`config.mk`:
```
export PLATFORM = asap7
export DESIGN_NAME = text_line_pixel_gen
export DESIGN_NICKNAME = d
export VERILOG_FILES = /design/src/rtl/text_line_pixel_gen.sv
export SDC_FILE = /design/constraint.sdc
export NUM_CORES = 1
export LEC_CHECK = 0
export BUFFER_PORTS_ARGS = -buffer_cell BUFx2_ASAP7_75t_R
export CAP_MARGIN = 20
export CORE_ASPECT_RATIO = 0.9
export CORE_UTILIZATION = 28
export CORNER = WC
export CTS_CLUSTER_DIAMETER = 40
export CTS_CLUSTER_SIZE = 20
export DETAILED_ROUTE_END_ITERATION = 7
export GPL_ROUTABILITY_DRIVEN = 0
export PLACE_DENSITY = 0.52
export SYNTH_ARGS = -nofsm -noshare
export SYNTH_HDL_FRONTEND = slang
export SYNTH_SLANG_ARGS = --single-unit
```
`constraint.sdc`:
```
# times in ps, capacitances in fF
create_clock -name clk -period 570 [get_ports clk]
set_input_delay 171 -clock clk [delete_from_list [all_inputs] [get_ports clk]]
set_output_delay 171 -clock clk [all_outputs]
set_load 1 [all_outputs]
```
`src/rtl/text_line_pixel_gen.sv`:
```
// Text-line pixel generator: fetches characters from the text ROM, looks up glyph rows in the
// font ROM and serialises them MSB-first, one pixel per clock, with the next glyph prefetched.
module text_line_pixel_gen #(
    parameter int unsigned NUM_CHARS = 80,
    parameter int unsigned CHAR_W    = 8,
    parameter int unsigned ROM_LAT   = 2,
    parameter int unsigned FONT_LAT  = 1
) (
    input  logic              clk,
    input  logic              rst_n,
    input  logic              i_start,
    input  logic              i_abort,
    input  logic [2:0]        i_glyph_row,
    output logic [6:0]        o_char_addr,
    input  logic [6:0]        i_char_code,
    output logic [9:0]        o_font_addr,
    input  logic [CHAR_W-1:0] i_font_row,
    output logic              o_pixel,
    output logic              o_pixel_valid,
    output logic              o_busy,
    output logic              o_line_done
);

    localparam int unsigned ADDR_W = 7;
    localparam int unsigned ROW_W  = 3;
    localparam int unsigned PIX_W  = $clog2(CHAR_W);

    localparam logic [ADDR_W-1:0] LAST_ADDR = ADDR_W'(NUM_CHARS - 1);
    localparam logic [PIX_W-1:0]  LAST_PIX  = PIX_W'(CHAR_W - 1);
    localparam logic [PIX_W-1:0]  PRE_LAT   = PIX_W'(ROM_LAT + FONT_LAT);

    if (ROM_LAT + FONT_LAT > CHAR_W - 1) begin : g_lat_err
        $error("ROM_LAT + FONT_LAT must not exceed CHAR_W - 1");
    end
    if (NUM_CHARS < 1 || NUM_CHARS > 128) begin : g_num_err
        $error("NUM_CHARS must be in 1..128");
    end

    typedef enum logic [1:0] {
        S_IDLE     = 2'd0,
        S_PREFETCH = 2'd1,
        S_SHIFT    = 2'd2,
        S_DONE     = 2'd3
    } state_t;

    state_t              r_state,       w_state;
    logic [ROW_W-1:0]    r_glyph_row,   w_glyph_row;
    logic [ADDR_W-1:0]   r_char_addr,   w_char_addr;
    logic [ADDR_W-1:0]   r_char_idx,    w_char_idx;
    logic [PIX_W-1:0]    r_wait_cnt,    w_wait_cnt;
    logic [PIX_W-1:0]    r_pix_cnt,     w_pix_cnt;
    logic [CHAR_W-2:0]   r_shift,       w_shift;
    logic                r_pixel,       w_pixel;
    logic                r_pixel_valid, w_pixel_valid;
    logic                r_busy,        w_busy;
    logic                r_line_done,   w_line_done;
    logic [ADDR_W-1:0]   w_addr_step;

    // Prefetch address saturates at the last character instead of wrapping
    assign w_addr_step = (r_char_addr == LAST_ADDR) ? r_char_addr : r_char_addr + ADDR_W'(1);

    always_ff @(posedge clk or negedge rst_n) begin
        if (!rst_n) begin
            r_state       <= S_IDLE;
            r_glyph_row   <= '0;
            r_char_addr   <= '0;
            r_char_idx    <= '0;
            r_wait_cnt    <= '0;
            r_pix_cnt     <= '0;
            r_shift       <= '0;
            r_pixel       <= 1'b0;
            r_pixel_valid <= 1'b0;
            r_busy        <= 1'b0;
            r_line_done   <= 1'b0;
        end else begin
            r_state       <= w_state;
            r_glyph_row   <= w_glyph_row;
            r_char_addr   <= w_char_addr;
            r_char_idx    <= w_char_idx;
            r_wait_cnt    <= w_wait_cnt;
            r_pix_cnt     <= w_pix_cnt;
            r_shift       <= w_shift;
            r_pixel       <= w_pixel;
            r_pixel_valid <= w_pixel_valid;
            r_busy        <= w_busy;
            r_line_done   <= w_line_done;
        end
    end

    always_comb begin
        w_state       = r_state;
        w_glyph_row   = r_glyph_row;
        w_char_addr   = r_char_addr;
        w_char_idx    = r_char_idx;
        w_wait_cnt    = r_wait_cnt;
        w_pix_cnt     = r_pix_cnt;
        w_shift       = r_shift;
        w_pixel       = r_pixel;
        w_pixel_valid = r_pixel_valid;
        w_busy        = r_busy;
        w_line_done   = 1'b0;

        case (r_state)
            S_IDLE: begin
                if (i_start) begin
                    w_glyph_row = i_glyph_row;
                    w_char_addr = '0;
                    w_char_idx  = '0;
                    w_wait_cnt  = '0;
                    w_pix_cnt   = '0;
                    w_busy      = 1'b1;
                    w_state     = S_PREFETCH;
                end
            end
            S_PREFETCH: begin
                if (r_wait_cnt == PRE_LAT) begin
                    w_shift       = i_font_row[CHAR_W-2:0];
                    w_pixel       = i_font_row[CHAR_W-1];
                    w_pixel_valid = 1'b1;
                    w_char_addr   = w_addr_step;
                    w_pix_cnt     = '0;
                    w_state       = S_SHIFT;
                end else begin
                    w_wait_cnt = r_wait_cnt + PIX_W'(1);
                end
            end
            S_SHIFT: begin
                if (r_pix_cnt != LAST_PIX) begin
                    w_shift   = {r_shift[CHAR_W-3:0], 1'b0};
                    w_pixel   = r_shift[CHAR_W-2];
                    w_pix_cnt = r_pix_cnt + PIX_W'(1);
                end else if (r_char_idx == LAST_ADDR) begin
                    w_shift       = '0;
                    w_pixel       = 1'b0;
                    w_pixel_valid = 1'b0;
                    w_busy        = 1'b0;
                    w_line_done   = 1'b1;
                    w_state       = S_DONE;
                end else begin
                    // Next glyph row has been waiting on i_font_row since mid-character
                    w_shift     = i_font_row[CHAR_W-2:0];
                    w_pixel     = i_font_row[CHAR_W-1];
                    w_pix_cnt   = '0;
                    w_char_idx  = r_char_idx + ADDR_W'(1);
                    w_char_addr = w_addr_step;
                end
            end
            S_DONE: begin
                w_state = S_IDLE;
            end
            default: begin
                w_state = S_IDLE;
            end
        endcase

        if (i_abort && (r_state != S_IDLE)) begin
            w_state       = S_IDLE;
            w_pixel       = 1'b0;
            w_pixel_valid = 1'b0;
            w_busy        = 1'b0;
            w_line_done   = 1'b0;
        end
    end

    assign o_font_addr   = {i_char_code, r_glyph_row};
    assign o_char_addr   = r_char_addr;
    assign o_pixel       = r_pixel;
    assign o_pixel_valid = r_pixel_valid;
    assign o_busy        = r_busy;
    assign o_line_done   = r_line_done;

endmodule

```
### Word level (Yosys, flattened, before mapping)

Cells that the tools add are included.

* memory bits (read-only): 0
* memories: 0
* output and inout port bits: 21
* bits in registers: 36
* bits of input ports: 22
* bits in latches: 0
* bits in writable memories: 0

* multipliers: 0
* muxes and demuxes: 43
* reduce and logical (&&, ||, !) cells: 19
* shifts and indexed selects: 0
* bitwise operators: 0
* add/sub/neg operators: 4
* equality and inequality tests: 17
* order comparisons: 0
* divide/modulo/power cells: 0

Operators with widths (count)
* 7-bit 2-to-1 mux: 10
* 7-bit one-hot mux with 2 select lines: 2
* 7-bit one-hot mux with 3 select lines: 1
* 4-bit AND reduction: 5
* 3-bit != test, second input constant: 6
* 3-bit 2-to-1 mux: 5
* 7-bit by 1-bit adder with 7-bit output, second input constant: 2
* 7-bit equality test, second input constant: 2
* 1-bit 2-to-1 mux: 14
* 2-bit 2-to-1 mux: 5
* 2-bit != test, second input constant: 5
* 3-bit one-hot mux with 3 select lines: 1
* 3-bit nonzero test: 3
* 2-bit one-hot mux with 4 select lines: 1
* 2-bit nonzero test: 4
* 3-bit by 1-bit adder with 3-bit output, second input constant: 2
* 1-bit one-hot mux with 2 select lines: 3
* 3-bit one-hot mux with 2 select lines: 1
* 2-bit AND reduction: 3
* 5-bit AND reduction: 1
* 2-bit equality test, second input constant: 2
* 3-bit by 2-bit equality test with 1-bit output, second input constant: 1
* 3-bit AND reduction: 1
* 2-bit by 1-bit equality test with 1-bit output, second input constant: 1
* 2 further kinds: 2

### Longest topological paths before layout

Gate-level depths: netlist (run 1).

* word-level depth: 5
* mapped depth: 7
* mapped depth without buffers: 5

### Worst setup path after synthesis (run 1)

No wires, ideal clock.

* path type: register to register
* start: register r_char_idx[0]
* end: register r_char_addr[1], in the netlist o_char_addr[1]
* arrival: 418.3 ps
* path buffers: 1
* clock period less this slack: 457.5 ps
* cell stages (with the launch flop): 7
* setup slack: 112.5 ps
* cell sequence: DFFASRHQNx1 OR4x1 OR3x1 AO21x2 BUFx6f OA211x2 OAI22x1

* word-level cells in the longest chain between the ends: 3

Ends and longest elaborated chain
* start: declaration: line 49 `logic [ADDR_W-1:0] r_char_idx, w_char_idx;`
* start signal: assignment: line 79 `r_char_idx <= w_char_idx;`
* 7-bit equality test: line 132 `end else if (r_char_idx == LAST_ADDR) begin`
* 2-bit != test (no source line)
* 5-bit AND reduction (no source line)
* end signal: assignment: line 78 `r_char_addr <= w_char_addr;`
* end: declaration: line 48 `logic [ADDR_W-1:0] r_char_addr, w_char_addr;`

Every way passes these cells.
A chain may end at the register's enable or synchronous reset.

### Final worst setup path (run 1)

* start: register r_state[1]
* end: register r_char_addr[2], in the netlist o_char_addr[2]

* word-level cells in the longest chain between the ends: 3
* elaborated cells on any way between the ends: 10
* classes of those cells: eq/ne: 6; mux: 1; reduce/logical: 3

Ends and longest elaborated chain
* start: declaration: line 46 `state_t r_state, w_state;`
* start signal: assignment: line 76 `r_state <= w_state;`
* 2-bit equality test, or another cell as far along: line 103 `case (r_state)`
* 2-bit != test (no source line) / 3-bit nonzero test (equally long branches)
* 5-bit AND reduction (no source line)

Several ways; a longest one is shown, not always the timed one.

==> results.md, run 1 <==
* Result of the run: finished clean
* Die outline area at 156 um2
* Number of synthesis warnings at 1
* Flops & latches, synth at 36
* Final global-route overflow total at 0
* First-pass GRT wire length at around 950 um
* Vertical die dimension at 11.9 um
* Total inserted antenna cells at 0
* Number of H-tree levels at 2
* Final design utilization at 0.338
* Number of instances in the synthesized netlist at roughly 220
* Final setup vio count at 0
* Hold Path Origin: o_char_addr[6]
* Starting Density at 0.288
* WL M4 at roughly 42 um
* Clk network pwr share at 0.136
* Total instance count after detailed placement at 344
* Comb power frac at 0.547
* Root buffer cell: BUFx4_ASAP7_75t_R
* Max Cap Viol at 0
* Min-Delay Path Class: reg2reg
* M2 wire length at approximately 250 um
* Pin count of the biggest net entering global routing at 37
* Maximum buffer depth of the clock tree at 2
* Total count of max-transition violations in the final report at 0
* Synth Area per Inst at roughly 0.14 um2
* Wire length per cell after detailed routing at ~1.7 um
* Startpoint Class: flop
* Min Clock Period, post-route at 483 ps
* Proportion of power drawn by flip-flops and latches at 0.317
* First-pass iteration count of the detailed router at 4
* Min setup slack post-route at 87.0 ps
* Number of standard-cell rows in the floorplan at 36
* Die width at ~13 um
* Pre-CTS WS at ~88 ps
* Worst Path Required at approximately 620 ps
* Power Total at 280 uW
* Count of buffers added by post-CTS timing repair for setup at 0
* Total via count after detailed routing at ~2200
* Via/cell ratio at a little over 6
* DRC viols at 0
* Synthesized cell area at 30.7 um2
* Critical R2R Launch: r_state[1]
* Worst Skew at 5.34 ps
* Layout cell share with drive strength beyond 1 at 0.264
* Library cell with the largest summed area after synthesis: DFFASRHQNx1_ASAP7_75t_R
* Iteration-0 DRC count of the detailed router at 90
* HPWL after detailed placement at between 400 and 500 um
* Clock buffer count from CTS at 5
* Sequential element share of the synthesized area at 0.445
* Critical-path maximum fanout at 9
* Area of the core region at approximately 110 um2
* Number of global-route vias before repair at roughly 2000
* Boundary Pins at 43
* M3 wire length at between 200 and 300 um
* CP Capture Type: flop
* Post-synthesis to final-layout area growth at 17.3%
* Switching Power at 115 uW
* Clock Sinks at 36
* Total global routing track utilization at 0.0484
* Type of the worst setup path: reg2reg
* Worst setup startpoint: r_state[1]
* Tightest slew margin relative to the limit at 0.225
* Top-area cell type share of the netlist area at 0.445
* Total Neg Setup Slack at 0 ps
* Biggest area contributors in the synthesized netlist: DFFASRHQNx1_ASAP7_75t_R 44%, AO21x1_ASAP7_75t_R 5.4%, INVx1_ASAP7_75t_R 4.6%
* Data arrival at the endpoint of the critical path at between 500 and 600 ps
* RSZ-0062 raised after global routing: false
* Final wirelength at approximately 590 um
* Synth cell types at 33
* Ratio of final minimum period to clock period at 0.847
* Count of hold buffers inserted by post-cts repair at 0
* Clock-pin slew on the worst setup and hold paths at approximately 30 ps
* PD cells at 7760 nW/um2
* Static Leak at between 300 and 400 nW
* Clock tree from TritonCTS: done
* Post-layout net count at about 300
* Final hold vios at 0
* Measured slew at the worst slew-check pin at between 200 and 250 ps
* Cell Count, Final, Fillers Out at between 300 and 400
* Int Power at roughly 160 uW
* Switching Fraction at 0.411
* Peak Freq at between 2 and 2.5 GHz
* Post-cts sizing count at 0
* VDD IR max at 2.40 mV
* Insertion delay to the later sink of the worst-skew pair at 79 ps
* Antenna-violating nets left at 0
* Buffers on Ports at 28
[through the flow]
stage                     instance area (um2)  hold slack (ps)
after global placement                   35.2             89.8
after detailed placement                 35.2             88.4
after global routing                     36.0             92.2
final                                    36.0             87.8
after CTS                                36.0             88.5
after floorplan                          32.2             83.9
[power by group through the flow]
stage          Clock (mW)  Combinational [mW]  Sequential (mW)
2_1_floorplan           0               0.142           0.0861
3_3_place_gp            0               0.154           0.0895
3_5_place_dp            0               0.154           0.0899
4_1_cts            0.0396               0.155           0.0886
5_1_grt            0.0412               0.162           0.0900
6_report           0.0381               0.153           0.0885
[cell families (layout without fill, tap and decap cells)]
logic type	count (synthesis)	after routing	share of synthesized area
AO/OA/AOI/OAI	60	60	0.218
AND/OR/NAND/NOR	73	73	0.228
XOR/XNOR	3	3	0.0157
other	1	36	0.00143
buffers and inverters	48	72	0.0931
flip-flops	36	36	0.445
[state kept, by name, indices dropped and copies added, names as in the netlist]
signal / count
r_wait_cnt: 3
o_char_addr: 7
r_state: 2
o_pixel: 1
r_shift: 7
r_char_idx: 7
o_line_done: 1
r_glyph_row: 3
o_busy: 1
r_pix_cnt: 3
o_pixel_valid: 1
[Yosys cell counts]
cell type / number
NAND3x2_ASAP7_75t_R: 1
NOR2x1_ASAP7_75t_R: 9
INVx2_ASAP7_75t_R: 1
AO21x2_ASAP7_75t_R: 1
AND4x1_ASAP7_75t_R: 1
OR5x1_ASAP7_75t_R: 5
AO21x1_ASAP7_75t_R: 19
OAI22x1_ASAP7_75t_R: 5
AO22x1_ASAP7_75t_R: 3
BUFx6f_ASAP7_75t_R: 4
OAI21x1_ASAP7_75t_R: 9
OA21x2_ASAP7_75t_R: 10
AOI21x1_ASAP7_75t_R: 3
XNOR2x2_ASAP7_75t_R: 1
BUFx2_ASAP7_75t_R: 10
AND2x2_ASAP7_75t_R: 9
OR3x1_ASAP7_75t_R: 8
INVx1_ASAP7_75t_R: 32
OR4x1_ASAP7_75t_R: 4
AO221x1_ASAP7_75t_R: 5
NAND3x1_ASAP7_75t_R: 1
AOI211x1_ASAP7_75t_R: 1
XOR2x2_ASAP7_75t_R: 2
NAND2x1_ASAP7_75t_R: 10
NOR3x1_ASAP7_75t_R: 1
OA211x2_ASAP7_75t_R: 2
BUFx3_ASAP7_75t_R: 1
AND5x1_ASAP7_75t_R: 1
OR2x2_ASAP7_75t_R: 8
DFFASRHQNx1_ASAP7_75t_R: 36
TIEHIx1_ASAP7_75t_R: 1
AO32x1_ASAP7_75t_R: 2
AND3x1_ASAP7_75t_R: 15
[layer usage]
metal,up-vias,global-route usage,share of wire
M7,-,0,0
M2,1196,0.117,0.42
M3,100,0.0888,0.46
M6,0,0.000416,0
M5,2,0.0198,0.046
M1,831,-,-
M4,39,0.0130,0.071
[placed cells by master, fill, tap and decap left out]
cell,n
AND2x2_ASAP7_75t_R,9
AND3x1_ASAP7_75t_R,15
AND4x1_ASAP7_75t_R,1
AND5x1_ASAP7_75t_R,1
AO21x1_ASAP7_75t_R,19
AO21x2_ASAP7_75t_R,1
AO221x1_ASAP7_75t_R,5
AO22x1_ASAP7_75t_R,3
AO32x1_ASAP7_75t_R,2
AOI211x1_ASAP7_75t_R,1
AOI21x1_ASAP7_75t_R,3
BUFx2_ASAP7_75t_R,33
BUFx4_ASAP7_75t_R,5
BUFx8_ASAP7_75t_R,1
DFFASRHQNx1_ASAP7_75t_R,36
INVx1_ASAP7_75t_R,32
INVx2_ASAP7_75t_R,1
NAND2x1_ASAP7_75t_R,10
NAND3x1_ASAP7_75t_R,1
NAND3x2_ASAP7_75t_R,1
NOR2x1_ASAP7_75t_R,9
NOR3x1_ASAP7_75t_R,1
OA211x2_ASAP7_75t_R,2
OA21x2_ASAP7_75t_R,10
OAI21x1_ASAP7_75t_R,9
OAI22x1_ASAP7_75t_R,5
OR2x2_ASAP7_75t_R,8
OR3x1_ASAP7_75t_R,8
OR4x1_ASAP7_75t_R,4
OR5x1_ASAP7_75t_R,5
TIEHIx1_ASAP7_75t_R,36
XNOR2x2_ASAP7_75t_R,1
XOR2x2_ASAP7_75t_R,2
[path summary, 6_finish.rpt]
path	slack, ps	cells past startpoint	to
max	87	6	o_char_addr[2]
min	88	1	o_char_addr[6]
max reg2reg	87	6	o_char_addr[2]
min reg2reg	88	1	o_char_addr[6]
max in group asynchronous	379	1	o_char_addr[2]
min in group asynchronous	139	1	o_char_addr[3]
[worst max-delay path: stages (launching register included)]
cell and delay [ps]:
DFFASRHQNx1_ASAP7_75t_R 122, BUFx2_ASAP7_75t_R 63, AND2x2_ASAP7_75t_R 37, AO21x1_ASAP7_75t_R 38
AND3x1_ASAP7_75t_R 92, AND5x1_ASAP7_75t_R 74, AO221x1_ASAP7_75t_R 31
[cell type report]
cell class              count  area, um2
tie cells                  36       1.57
fillers                   527       70.5
flip-flops and latches     36       13.6
well taps                  72       2.10
clock buffers               8      0.831
inverters                  33       1.46
multi-input cells         136       14.1
repair buffers             31       2.26
Note: power is estimated with default switching activity, not from simulation.
==> run 2, diff against run 1 <==
--- a/config.mk
+++ b/config.mk
@@ -5,6 +5,7 @@
 export SDC_FILE = /design/constraint.sdc
 export NUM_CORES = 1
 export LEC_CHECK = 0
+export ABC_AREA = 1
 export BUFFER_PORTS_ARGS = -buffer_cell BUFx2_ASAP7_75t_R
 export CAP_MARGIN = 20
 export CORE_ASPECT_RATIO = 0.9
@@ -14,7 +15,7 @@
 export CTS_CLUSTER_SIZE = 20
 export DETAILED_ROUTE_END_ITERATION = 7
 export GPL_ROUTABILITY_DRIVEN = 0
-export PLACE_DENSITY = 0.52
+export PLACE_DENSITY = 0.51
 export SYNTH_ARGS = -nofsm -noshare
 export SYNTH_HDL_FRONTEND = slang
 export SYNTH_SLANG_ARGS = --single-unit
==> constraint.sdc (replaced) <==
# times in ps, capacitances in fF
create_clock -name clk -period 464 [get_ports clk]
set_input_delay 139.2 -clock clk [delete_from_list [all_inputs] [get_ports clk]]
set_output_delay 139.2 -clock clk [all_outputs]
set_load 1 [all_outputs]
==> results.md, run 2 <==
* Layout cell share with drive strength beyond 1 at 0.290
* HPWL after detailed placement at slightly below 500 um
* M2 wire length at approximately 320 um
* Boundary Pins at between 40 and 50
* Starting Density at 0.290
* Top library cells by usage in the layout, fill and taps aside: 38 x BUFx2_ASAP7_75t_R, 36 x DFFASRHQNx1_ASAP7_75t_R, 36 x TIEHIx1_ASAP7_75t_R, 35 x OAI21x1_ASAP7_75t_R, 32 x NAND2x1_ASAP7_75t_R
* Static Leak at ~400 nW
* VDD IR max at between 2 and 3 mV
* Post-layout net count at between 300 and 400
* Number of global-route vias before repair at 2188
* Measured slew at the worst slew-check pin at approximately 260 ps
* Final hold vios at 0
* Total global routing track utilization at 0.0481
* Worst Skew at 5.02 ps
* Library cell with the largest summed area after synthesis: DFFASRHQNx1_ASAP7_75t_R
* Post-cts sizing count at 0
* Via/cell ratio at roughly 5.8
* Final wirelength at approximately 650 um
* Biggest area contributors in the synthesized netlist: DFFASRHQNx1_ASAP7_75t_R 39%, OAI21x1_ASAP7_75t_R 12%, NAND2x1_ASAP7_75t_R 8.1%
* Sequential element share of the synthesized area at 0.394
* Startpoint Class: flop
* Number of instances in the synthesized netlist at between 200 and 300
* Category of cells accounting for the largest share of critical-path delay: flip-flops
* Vertical die dimension at around 13 um
* First-pass GRT wire length at roughly 1100 um
* Type of the worst setup path: reg2reg
* Number of synthesis warnings at 1
* Buffers on Ports at 28
* Commonest non-fill, non-tap cell in the layout: BUFx2_ASAP7_75t_R
* Post-synthesis to final-layout area growth at 18.8%
* Cell type of the slowest stage on the worst timing path: DFFASRHQNx1_ASAP7_75t_R
* Most repeated cell in the gate-level netlist after synthesis: DFFASRHQNx1_ASAP7_75t_R
* Count of buffers added by post-CTS timing repair for setup at 0
* Ratio of final minimum period to clock period at 0.936
* R2R Path End: r_char_idx[4]
* Peak Freq at approximately 2.3 GHz
* Critical-path maximum fanout at 10
* Worst path cell trace: BUFx2, NAND2x2, NOR2x2, AOI21x1, BUFx3, INVx2, OAI22x1
* Total inserted antenna cells at 0
* M3 wire length at between 200 and 300 um
* Async set-reset flop share out of synthesis at 1.00
* Hold Path Origin: r_shift[0]
* Final global-route overflow total at 0
* Insertion delay to the later sink of the worst-skew pair at approximately 80 ps
* Total via count after detailed routing at roughly 2300
* Number of H-tree levels at 2
* Critical path buffer and inverter count at 3
* Sequential cell area in the final layout at 13.6 um2
* Total count of max-transition violations in the final report at 0
* Leading post-synthesis cells by instance count: 36 x DFFASRHQNx1_ASAP7_75t_R, 35 x OAI21x1_ASAP7_75t_R, 32 x NAND2x1_ASAP7_75t_R, 25 x INVx1_ASAP7_75t_R, 23 x NOR2x1_ASAP7_75t_R
* Clock tree from TritonCTS: done
* Endpoint of the worst hold-timing path: r_shift[0]
* Worst Path Required at approximately 510 ps
* Filler instances at about 600
* Die outline area at 172 um2
* Top-area cell type share of the netlist area at 0.394
* Number of standard-cell rows in the floorplan at 38
* Multi-input logic area at roughly 18 um2
* Iteration-0 DRC count of the detailed router at 57
* CP Capture Type: flop
* Wire length per cell after detailed routing at between 1.5 and 2 um
* Cell depth of the worst hold path at 1
* Result of the run: finished clean
* Final worst hold slack at approximately 84 ps
* Synthesized cell area at around 35 um2
* Power Total at between 300 and 400 uW
* Min Clock Period, post-route at approximately 430 ps
* DRC viols at 0
* Synth cell types at 30
* Synth Area per Inst at 0.138 um2
* Worst reg-to-reg path cell count at 7
* PD cells at 8700 nW/um2
* Antenna-violating nets left at 0
* R2R Setup Slk at around 29 ps
* First-pass iteration count of the detailed router at 2
* Primary FF master, synth: DFFASRHQNx1_ASAP7_75t_R
* Pin count of the biggest net entering global routing at 37
* Min setup slack post-route at just under 30 ps
* Min-Delay Path Class: reg2reg
* Clock-pin slew on the worst setup and hold paths at 33 ps
* Final setup vio count at 0
* Clock Sinks at 36
* Pre-CTS WS at ~34 ps
* Critical R2R Launch: r_state[0]
* Tightest slew margin relative to the limit at 0.188
* Count of hold buffers inserted by post-cts repair at 0
* Maximum buffer depth of the clock tree at 2
* Delay of the slowest cell on the worst path at 137 ps
* Clock buffer count from CTS at 5
* Total Neg Setup Slack at 0 ps
* RSZ-0062 raised after global routing: false
* Data arrival at the endpoint of the critical path at just under 500 ps
* Root buffer cell: BUFx4_ASAP7_75t_R
* WL M4 at roughly 33 um
* Die width at around 14 um
* Area of the core region at 120 um2
* Flops & latches, synth at 36
* Max Cap Viol at 0
run 2: cell count changes after synthesis, moves of 6 or more:
cell	delta
AND3x1_ASAP7_75t_R	-12
AOI21x1_ASAP7_75t_R	+7
INVx1_ASAP7_75t_R	-7
INVx2_ASAP7_75t_R	+7
NAND2x1_ASAP7_75t_R	+22
NOR2x1_ASAP7_75t_R	+14
OAI21x1_ASAP7_75t_R	+26
OR2x2_ASAP7_75t_R	-6
OR3x1_ASAP7_75t_R	-8
run 2: worst max-delay path by stage:
stage / start / cells past startpoint / slack [ps] / endpoint
4_1_cts: o_char_addr[5] / 2 / 11 / o_char_addr[5]
5_1_grt: r_state[0] / 8 / 10 / r_wait_cnt[1]
3_5_place_dp: r_state[0] / 7 / 34 / r_char_idx[4]
3_3_place_gp: r_state[0] / 7 / 39 / r_char_idx[4]
2_1_floorplan: r_state[1] / 7 / 48 / o_char_addr[5]
6_report: r_state[0] / 7 / 29 / r_char_idx[4]
run 2: routing by layer:
| metal | global-route usage | part of all wire | vias up |
|---|---|---|---|
| M7 | 0 | 0 | - |
| M5 | 0.0138 | 0.026 | 0 |
| M6 | 0 | 0 | 0 |
| M4 | 0.0172 | 0.051 | 30 |
| M2 | 0.123 | 0.49 | 1309 |
| M3 | 0.0835 | 0.43 | 73 |
| M1 | - | - | 903 |
run 2: final cells by class:
class / instances / area share
clock buffers: 7 / 0.0191
multi-input cells: 169 / 0.446
tie cells: 36 / 0.0383
well taps: 76 / 0.0538
inverters: 35 / 0.0439
repair buffers: 38 / 0.0677
flip-flops and latches: 36 / 0.332
run 2: report_power, final:
part	internal (mW)	switching, mW	total (mW)	leakage, nW
combinational	0.0784	0.127	0.206	310
sequential	0.0873	0.0176	0.105	75.3
clock	0.0239	0.0235	0.0474	13.4
run 2: worst reg2reg max path, stage by stage (launching register included):
cell and delay (ps):
DFFASRHQNx1_ASAP7_75t_R 137, BUFx2_ASAP7_75t_R 61, NAND2x2_ASAP7_75t_R 38, NOR2x2_ASAP7_75t_R 41, AOI21x1_ASAP7_75t_R 25, BUFx3_ASAP7_75t_R 50, INVx2_ASAP7_75t_R 26, OAI22x1_ASAP7_75t_R 22
run 2: stage by stage:
stage | util | area, um2 | cells
global route | 0.344 | 41.2 | 397
floorplan | - | 36.2 | 286
CTS | 0.344 | 41.1 | 397
global placement | 0.337 | 40.4 | 390
finish | 0.344 | 41.2 | 397
detailed placement | 0.337 | 40.4 | 390
run 2: kinds of logic (layout without fill, tap and decap cells):
logic type / count (synthesis) / after routing / share of synthesized area
flip-flops: 36 / 36 / 0.394
buffers and inverters: 45 / 80 / 0.0757
AND/OR/NAND/NOR: 90 / 90 / 0.266
other: 1 / 36 / 0.00126
AO/OA/AOI/OAI: 72 / 72 / 0.231
XOR/XNOR: 7 / 7 / 0.0324
==> run 3, diff against run 2 <==
--- a/config.mk
+++ b/config.mk
@@ -6,9 +6,10 @@
 export NUM_CORES = 1
 export LEC_CHECK = 0
 export ABC_AREA = 1
+export ABC_CLOCK_PERIOD_IN_PS = 464
 export BUFFER_PORTS_ARGS = -buffer_cell BUFx2_ASAP7_75t_R
 export CAP_MARGIN = 20
-export CORE_ASPECT_RATIO = 0.9
+export CORE_ASPECT_RATIO = 2
 export CORE_UTILIZATION = 28
 export CORNER = WC
 export CTS_CLUSTER_DIAMETER = 40
@@ -16,6 +17,7 @@
 export DETAILED_ROUTE_END_ITERATION = 7
 export GPL_ROUTABILITY_DRIVEN = 0
 export PLACE_DENSITY = 0.51
+export REMOVE_ABC_BUFFERS = 1
 export SYNTH_ARGS = -nofsm -noshare
 export SYNTH_HDL_FRONTEND = slang
 export SYNTH_SLANG_ARGS = --single-unit
==> results.md, run 3 (synthesized netlist as in run 2, its figures left out) <==
* Count of cell instances traversed by the critical path at 2
* Insertion delay to the later sink of the worst-skew pair at ~83 ps
* Min-Delay Path Class: in2async
* Cell type of the slowest stage on the worst timing path: DFFASRHQNx1_ASAP7_75t_R
* Min setup slack post-route at between 20 and 30 ps
* HPWL after detailed placement at between 500 and 600 um
* Critical path buffer and inverter count at 2
* Total inserted antenna cells at 0
* Clock buffer count from CTS at 5
* DRC viols at 0
* Post-synthesis to final-layout area growth at 23.3%
* Data arrival at the endpoint of the critical path at about 300 ps
* Worst setup startpoint: o_char_addr[4]
* Area of the core region at ~120 um2
* Number of standard-cell rows in the floorplan at 57
* Starting Density at 0.288
* Total count of max-transition violations in the final report at 0
* Count of buffers added by post-CTS timing repair for setup at 0
* Static Leak at approximately 400 nW
* Peak Freq at between 2 and 2.5 GHz
* Total Neg Setup Slack at 0 ps
* Worst Path Required at between 300 and 400 ps
* Final hold vios at 0
* Worst path cell trace: INVx1, BUFx2
* Cell area after placement at 41.8 um2
* Die outline area at between 150 and 200 um2
* Post-cts sizing count at 0
* Pin count of the biggest net entering global routing at 24
* Worst reg-to-reg path cell count at 8
* Power Total at around 370 uW
* Commonest non-fill, non-tap cell in the layout: BUFx2_ASAP7_75t_R
* Clock tree from TritonCTS: done
* Buffers on Ports at 28
* Delay of the slowest cell on the worst path at ~120 ps
* Max Cap Viol at 0
* Count of hold buffers inserted by post-cts repair at 0
* Maximum buffer depth of the clock tree at 2
* Vertical die dimension at 17.7 um
* Iteration-0 DRC count of the detailed router at 33
* Boundary Pins at 43
* Final global-route overflow total at 0
* Antenna-violating nets left at 0
* Tightest slew margin relative to the limit at 0.626
* Min Clock Period, post-route at approximately 440 ps
* First-pass iteration count of the detailed router at 2
* CP Capture Type: output pin
* Final setup vio count at 0
* Root buffer cell: BUFx4_ASAP7_75t_R
* Clock Sinks at 36
* R2R Setup Slk at approximately 35 ps
* Number of global-route vias before repair at 2323
* Post-layout net count at 348
* Critical R2R Launch: r_state[0]
* Clock-pin slew on the worst setup and hold paths at 36 ps
* VDD IR max at 1.68 mV
* Category of cells accounting for the largest share of critical-path delay: flip-flops
* Total global routing track utilization at 0.0528
* Number of H-tree levels at 2
* RSZ-0062 raised after global routing: false
* Type of the worst setup path: reg2out
* Startpoint Class: flop
* Top library cells by usage in the layout, fill and taps aside: 42 x BUFx2_ASAP7_75t_R, 36 x DFFASRHQNx1_ASAP7_75t_R, 36 x TIEHIx1_ASAP7_75t_R, 35 x OAI21x1_ASAP7_75t_R, 32 x NAND2x1_ASAP7_75t_R
* Via/cell ratio at 5.17
* First-pass GRT wire length at around 1200 um
* PD cells at 8610 nW/um2
* Worst Skew at 5.68 ps
* Result of the run: finished clean
* Measured slew at the worst slew-check pin at roughly 120 ps
* Pre-CTS WS at between 30 and 40 ps
* Final wirelength at approximately 700 um
* Critical-path maximum fanout at 4
* Layout cell share with drive strength beyond 1 at 0.303
* Post-route cell area at around 43 um2
* Die width at between 9 and 10 um
* Total via count after detailed routing at between 2000 and 2500
* Capture point of the worst path: o_char_addr[4]
* Ratio of final minimum period to clock period at 0.942
* Wire length per cell after detailed routing at 1.59 um
* R2R Path End: o_char_addr[5]
-- run 3: final cells by class --
class	instances	area (um2)
tie	36	1.57
fill	640	77.8
timing repair buffer	43	3.15
multi-input combinational	169	18.3
sequential	36	13.6
clock inverter	2	0.160
tap	114	3.32
inverter	35	1.81
clock buffer	6	0.714
-- run 3: worst min path at each step --
stage / startpoint / to / slack [ps] / cells after the start
floorplan: r_shift[0] / r_shift[0] / 79 / 1
global placement: r_shift[0] / r_shift[0] / 86 / 1
detailed placement: r_shift[0] / r_shift[0] / 84 / 1
CTS: rst_n / o_char_addr[3] / 60 / 1
global route: rst_n / o_char_addr[3] / 58 / 1
finish: rst_n / o_char_addr[3] / 60 / 1
-- run 3: routing by layer --
layer  GRT usage  routed length, um
M7             0                  0
M6       0.00292                  2
M5        0.0253                 36
M4       0.00905                 21
M3         0.131                427
M2        0.0850                212
-- run 3: per-stage QoR --
stage | hold WS (ps) | utilization | std cells
final | 59.8 | 0.355 | 441
after CTS | 60.1 | 0.354 | 441
after global routing | 58.1 | 0.355 | 441
after floorplan | 78.6 | - | 276
after detailed placement | 84.4 | 0.347 | 433
after global placement | 86.0 | 0.347 | 433
-- run 3: power breakdown --
group / internal (mW) / total, mW / switching (mW)
logic: 0.0815 / 0.213 / 0.131
clock network: 0.0239 / 0.0511 / 0.0272
registers: 0.0871 / 0.103 / 0.0163
total: 0.192 / 0.368 / 0.175
